===== src/rtl/serial_frame_rx.sv =====
// Serial frame receiver: start bit, DATA_BITS data bits LSB first, optional
// parity bit, stop bit. One bit per clock, no oversampling. All state moves
// on the falling clock edge to line up with the upstream flip-flop stage.
module serial_frame_rx #(
   parameter int DATA_BITS  = 8,
   parameter bit PARITY_EN  = 1'b1,
   parameter bit ODD_PARITY = 1'b0
) (
   input  logic                 clk,
   input  logic                 rst,
   input  logic                 din,
   output logic [DATA_BITS-1:0] data_out,
   output logic                 data_valid,
   output logic                 parity_err,
   output logic                 frame_err,
   output logic                 busy
);

   localparam logic [2:0] S_IDLE      = 3'd0;
   localparam logic [2:0] S_DATA      = 3'd1;
   localparam logic [2:0] S_PARITY    = 3'd2;
   localparam logic [2:0] S_STOP      = 3'd3;
   localparam logic [2:0] S_WAIT_HIGH = 3'd4;

   localparam int              CNT_W    = $clog2(DATA_BITS + 1);
   localparam logic [CNT_W-1:0] LAST_BIT = CNT_W'(DATA_BITS - 1);

   logic [2:0]           state;
   logic [2:0]           next_state;
   logic [DATA_BITS-1:0] shift_reg;
   logic [DATA_BITS-1:0] shifted;
   logic [CNT_W-1:0]     bit_cnt;
   logic                 par_mismatch;

   // Next-state decode for the frame sequencer.
   // NOTE: every signal assigned in always_comb gets a default first, so no latch is inferred.
   always_comb begin
      next_state = state;
      case (state)
         S_IDLE:      if (!din) next_state = S_DATA;
         S_DATA:      if (bit_cnt == LAST_BIT) next_state = PARITY_EN ? S_PARITY : S_STOP;
         S_PARITY:    next_state = S_STOP;
         S_STOP:      next_state = din ? S_IDLE : S_WAIT_HIGH;
         S_WAIT_HIGH: if (din) next_state = S_IDLE;
         default:     next_state = S_IDLE;
      endcase
   end

   // Shift register contents after accepting the current line bit at the MSB,
   // so the first data bit ends up in bit 0 once the frame is complete.
   always_comb begin
      shifted                = shift_reg >> 1;
      shifted[DATA_BITS-1]   = din;
   end

   // State register; busy is registered from the next state so it reflects
   // "not in IDLE" in the same cycle the state does.
   // NOTE: sequential state uses non-blocking assignments so all flops update together.
   always_ff @(negedge clk) begin
      if (rst) begin
         state <= S_IDLE;
         busy  <= 1'b0;
      end else begin
         state <= next_state;
         busy  <= (next_state != S_IDLE);
      end
   end

   // Datapath: bit counter, shift register, parity latch and output strobes.
   // NOTE: reset clears every datapath flop so a mid-frame reset leaves no stale word or pulse.
   always_ff @(negedge clk) begin
      if (rst) begin
         shift_reg    <= '0;
         bit_cnt      <= '0;
         par_mismatch <= 1'b0;
         data_out     <= '0;
         data_valid   <= 1'b0;
         parity_err   <= 1'b0;
         frame_err    <= 1'b0;
      end else begin
         data_valid <= 1'b0;
         parity_err <= 1'b0;
         frame_err  <= 1'b0;
         case (state)
            S_IDLE: begin
               bit_cnt      <= '0;
               par_mismatch <= 1'b0;
            end
            S_DATA: begin
               shift_reg <= shifted;
               bit_cnt   <= bit_cnt + 1'b1;
            end
            S_PARITY: begin
               par_mismatch <= (^shift_reg) ^ din ^ ODD_PARITY;
            end
            S_STOP: begin
               if (din) begin
                  data_out   <= shift_reg;
                  data_valid <= 1'b1;
                  parity_err <= PARITY_EN & par_mismatch;
               end else begin
                  frame_err <= 1'b1;
               end
            end
            default: ;
         endcase
      end
   end

endmodule

===== config.mk =====
export PLATFORM = asap7
export DESIGN_NAME = serial_frame_rx
export DESIGN_NICKNAME = d
export VERILOG_FILES = /design/src/rtl/serial_frame_rx.sv
export SDC_FILE = /design/constraint.sdc
export NUM_CORES = 1
export LEC_CHECK = 0
export BUFFER_PORTS_ARGS = -buffer_cell BUFx2_ASAP7_75t_R
export CELL_PAD_IN_SITES_DETAIL_PLACEMENT = 1
export CELL_PAD_IN_SITES_GLOBAL_PLACEMENT = 1
export CORE_MARGIN = 1.2
export CORE_UTILIZATION = 50
export CORNER = WC
export DETAILED_ROUTE_END_ITERATION = 8
export GPL_TIMING_DRIVEN = 0
export HOLD_SLACK_MARGIN = 15.0
export PLACE_DENSITY_LB_ADDON = 0.1
export SLEW_MARGIN = 20
export SYNTH_ARGS = -nofsm -noshare
export SYNTH_HDL_FRONTEND = slang
export SYNTH_SLANG_ARGS = --single-unit

===== constraint.sdc =====
# times in ps, capacitances in fF
create_clock -name clk -period 873 [get_ports clk]
set_input_delay 174.6 -clock clk [delete_from_list [all_inputs] [get_ports clk]]
set_output_delay 174.6 -clock clk [all_outputs]
set_load 5 [all_outputs]

==> impl_results.md <==
* Critical-path cell list: INVx1, BUFx2
* Sequential-to-total area share from yosys stat at ~40%
* M2 Usage GRT at 11.7%
* Global Route Usage Sum at around 5%
* Worst EP arrival at 679 ps
* Router iterations before antenna repair at 3
* Hold WS at around 120 ps
* Vias in the first global route at between 1000 and 1500
* Max-cap violations at 0
* Antenna Diode Count at 0
* Number of cells on the critical path at 2
* Critical path startpoint: data_out[7]
* Slew Limit Fails at 0
* Final WS setup at 19.8 ps
* Syn_area_per_cell at roughly 0.13 um^2
* Worst Path Max Fanout at 2
* Routed wire length at roughly 290 um
* Yosys reg bits at 28
* R2r setup slk at 476 ps
* CP Data Required Time at ~700 ps
* Least-Margin Pin Slew at between 100 and 150 ps
* Share of cells above drive strength 1 at a little over two fifths
* Syn Inst Count at about 160
* CP max stage cell: DFFLQNx1
* Busiest grt layer: M2
* Most frequent cells in the layout: 32 x BUFx2, 28 x DFFLQNx1, 22 x INVx1, 21 x NAND2x1, 16 x OA211x2
* Vias per inst at ~5.5
* H-tree Lvls at 1
* Residual DRC at 0
* Ports at 15
* Slew margin rel. at 60.0%
* Routing usage on M4 at under 10%
* Total core area at roughly 37 um^2
* YS warnings at 1
* Fin. Hold Viols at 0
* Bufs and invs on worst path at 2
* Crit end category: output port
* WL/cell at between 1 and 1.5 um
* Routability cong. at 0.496
* Post-Place Worst Slack at 16.7 ps
* # resized after CTS at 0
* Post-Route Skew at about 6.4 ps
* Worst skew pair latency at between 70 and 80 ps
* DIE AREA at roughly 76 um^2
* R2R Path End: data_out[6]
* Worst vdd ir at between 0.8 and 0.9 mV
* Filler cells at approximately 280
* Std-Cell Rows at 22
* # setup viols final at 0
* Commonest non-fill, non-tap cell in the layout: BUFx2
* P_leak at 314 nW
* RSZ-0062 raised after global routing: no
* # clock sinks at 28
* Power Density at approximately 2400 nW/um^2
* R2R depth at 7
* Via count at 1172
* Synth unique cells at 25
* Die Ht at 8.73 um
* Num CTS Buffers at 3
* Nets at around 180
* Root buffer cell: BUFx2
* Reg clk slew, reported paths at roughly 54 ps
* Overflow left after global routing at 0
* Die width at approximately 8.7 um
* Reg area at approximately 8.2 um^2
* Area Growth Syn to Fin at 12.5%
* Setup crit end: data_out[7]
* Post-Route Utilization at roughly three fifths
* Worst r2r src: state[1]
* Setup TNS Final at 0 ps
* Crit path launch type: register
* Slowest stage delay, CP at approximately 97 ps
* Initial DRC Count at 19
* Post-DRT Antenna Nets at 0
* Mapped Area at roughly 20 um^2
* Clock Tree Buf Depth at 2
* Largest net degree at the start of global routing at 16
* Initial core utilization at between 50% and 60%
* Outcome: complete, no violations
* Syn Nets at between 150 and 200
* Crit Path Category: register to output port
* CTS Hold Bufs at 0
* Postcts setup bufs at 0
* TritonCTS clock tree: built
* Port Buffers at 12
* Post-DP HPWL at 229 um
* CP top delay family: flip-flops
* First-pass GRT wire length at just over 500 um
* Worst hold path type: register to register
* M3 Use GR at about a tenth
* Area occupied by multi-input gates at slightly below 9 um^2
worst min-delay path by stage:
| stage | from | end | cells past startpoint |
|---|---|---|---|
| 3_5_place_dp | par_mismatch | parity_err | 2 |
| 3_3_place_gp | par_mismatch | parity_err | 2 |
| 5_1_grt | bit_cnt[3] | bit_cnt[3] | 2 |
| 6_report | par_mismatch | parity_err | 2 |
| 2_1_floorplan | par_mismatch | parity_err | 2 |
| 4_1_cts | par_mismatch | parity_err | 2 |
cell usage after synthesis:
master / n / area share, %
DFFLQNx1: 28 / 41
INVx1: 22 / 4.8
NAND2x1: 21 / 9.2
BUFx2: 17 / 6.2
OA211x2: 16 / 9.3
NOR2x1: 8 / 3.5
AND2x2: 5 / 2.2
OA21x2: 5 / 2.6
AO21x1: 4 / 1.7
OR3x1: 4 / 1.7
AND3x1: 3 / 1.3
BUFx6f: 3 / 2.2
XNOR2x1: 3 / 2.6
XOR2x2: 3 / 2.4
AOI21x1: 2 / 1.2
XNOR2x2: 2 / 1.6
AND2x6: 1 / 0.87
AND3x4: 1 / 1.0
AND4x1: 1 / 0.51
AO221x2: 1 / 0.80
AO22x1: 1 / 0.66
BUFx12f: 1 / 1.3
INVx3: 1 / 0.36
OAI21x1: 1 / 0.58
OR4x1: 1 / 0.51
worst min-delay path, delay by kind of cell, from the launching register on:
| kind | cells | cell delay [ps] |
|---|---|---|
| buffers and inverters | 1 | 9 |
| DFF | 1 | 87 |
| and+or+nand+nor | 1 | 27 |
cell families (layout without fill, tap and decap cells):
kind of cell	count (synthesis)	in the layout	share of synthesized area (%)
buffers and inverters	44	60	14.9
DFF	28	28	40.8
xor gates and xnor gates	8	8	6.63
AOI/OAI and AO/OA	30	30	16.8
and+or+nand+nor	45	45	20.8
layout make-up:
| type | count | share of cell area (%) |
|---|---|---|
| multi-input cells | 83 | 39.4 |
| flip-flops and latches | 28 | 36.3 |
| plain buffers | 21 | 8.62 |
| well taps | 44 | 5.70 |
| inverters | 23 | 4.60 |
| repair buffers | 12 | 3.89 |
| clock buffers | 4 | 1.49 |
stage by stage:
step,power [mW],instance area [um^2],cells
6_report,0.0544,22.5,215
5_1_grt,0.0567,22.5,215
4_1_cts,0.0549,22.5,215
3_5_place_dp,0.0425,22.2,211
3_3_place_gp,0.0423,22.2,211
2_1_floorplan,0.0415,20.0,155
power breakdown:
group	total (mW)	switching, mW	internal (mW)
combinational	0.00913	0.00398	0.00491
clock	0.0130	0.00863	0.00441
sequential	0.0322	0.00130	0.0308
total	0.0544	0.0139	0.0402
per-layer routing:
layer	up-vias	wire, um
M1	509	-
M2	625	132
M3	30	133
M4	8	14
M5	0	7
M6	0	0
M7	-	0
No activity file was read; power rests on OpenSTA's default activity.
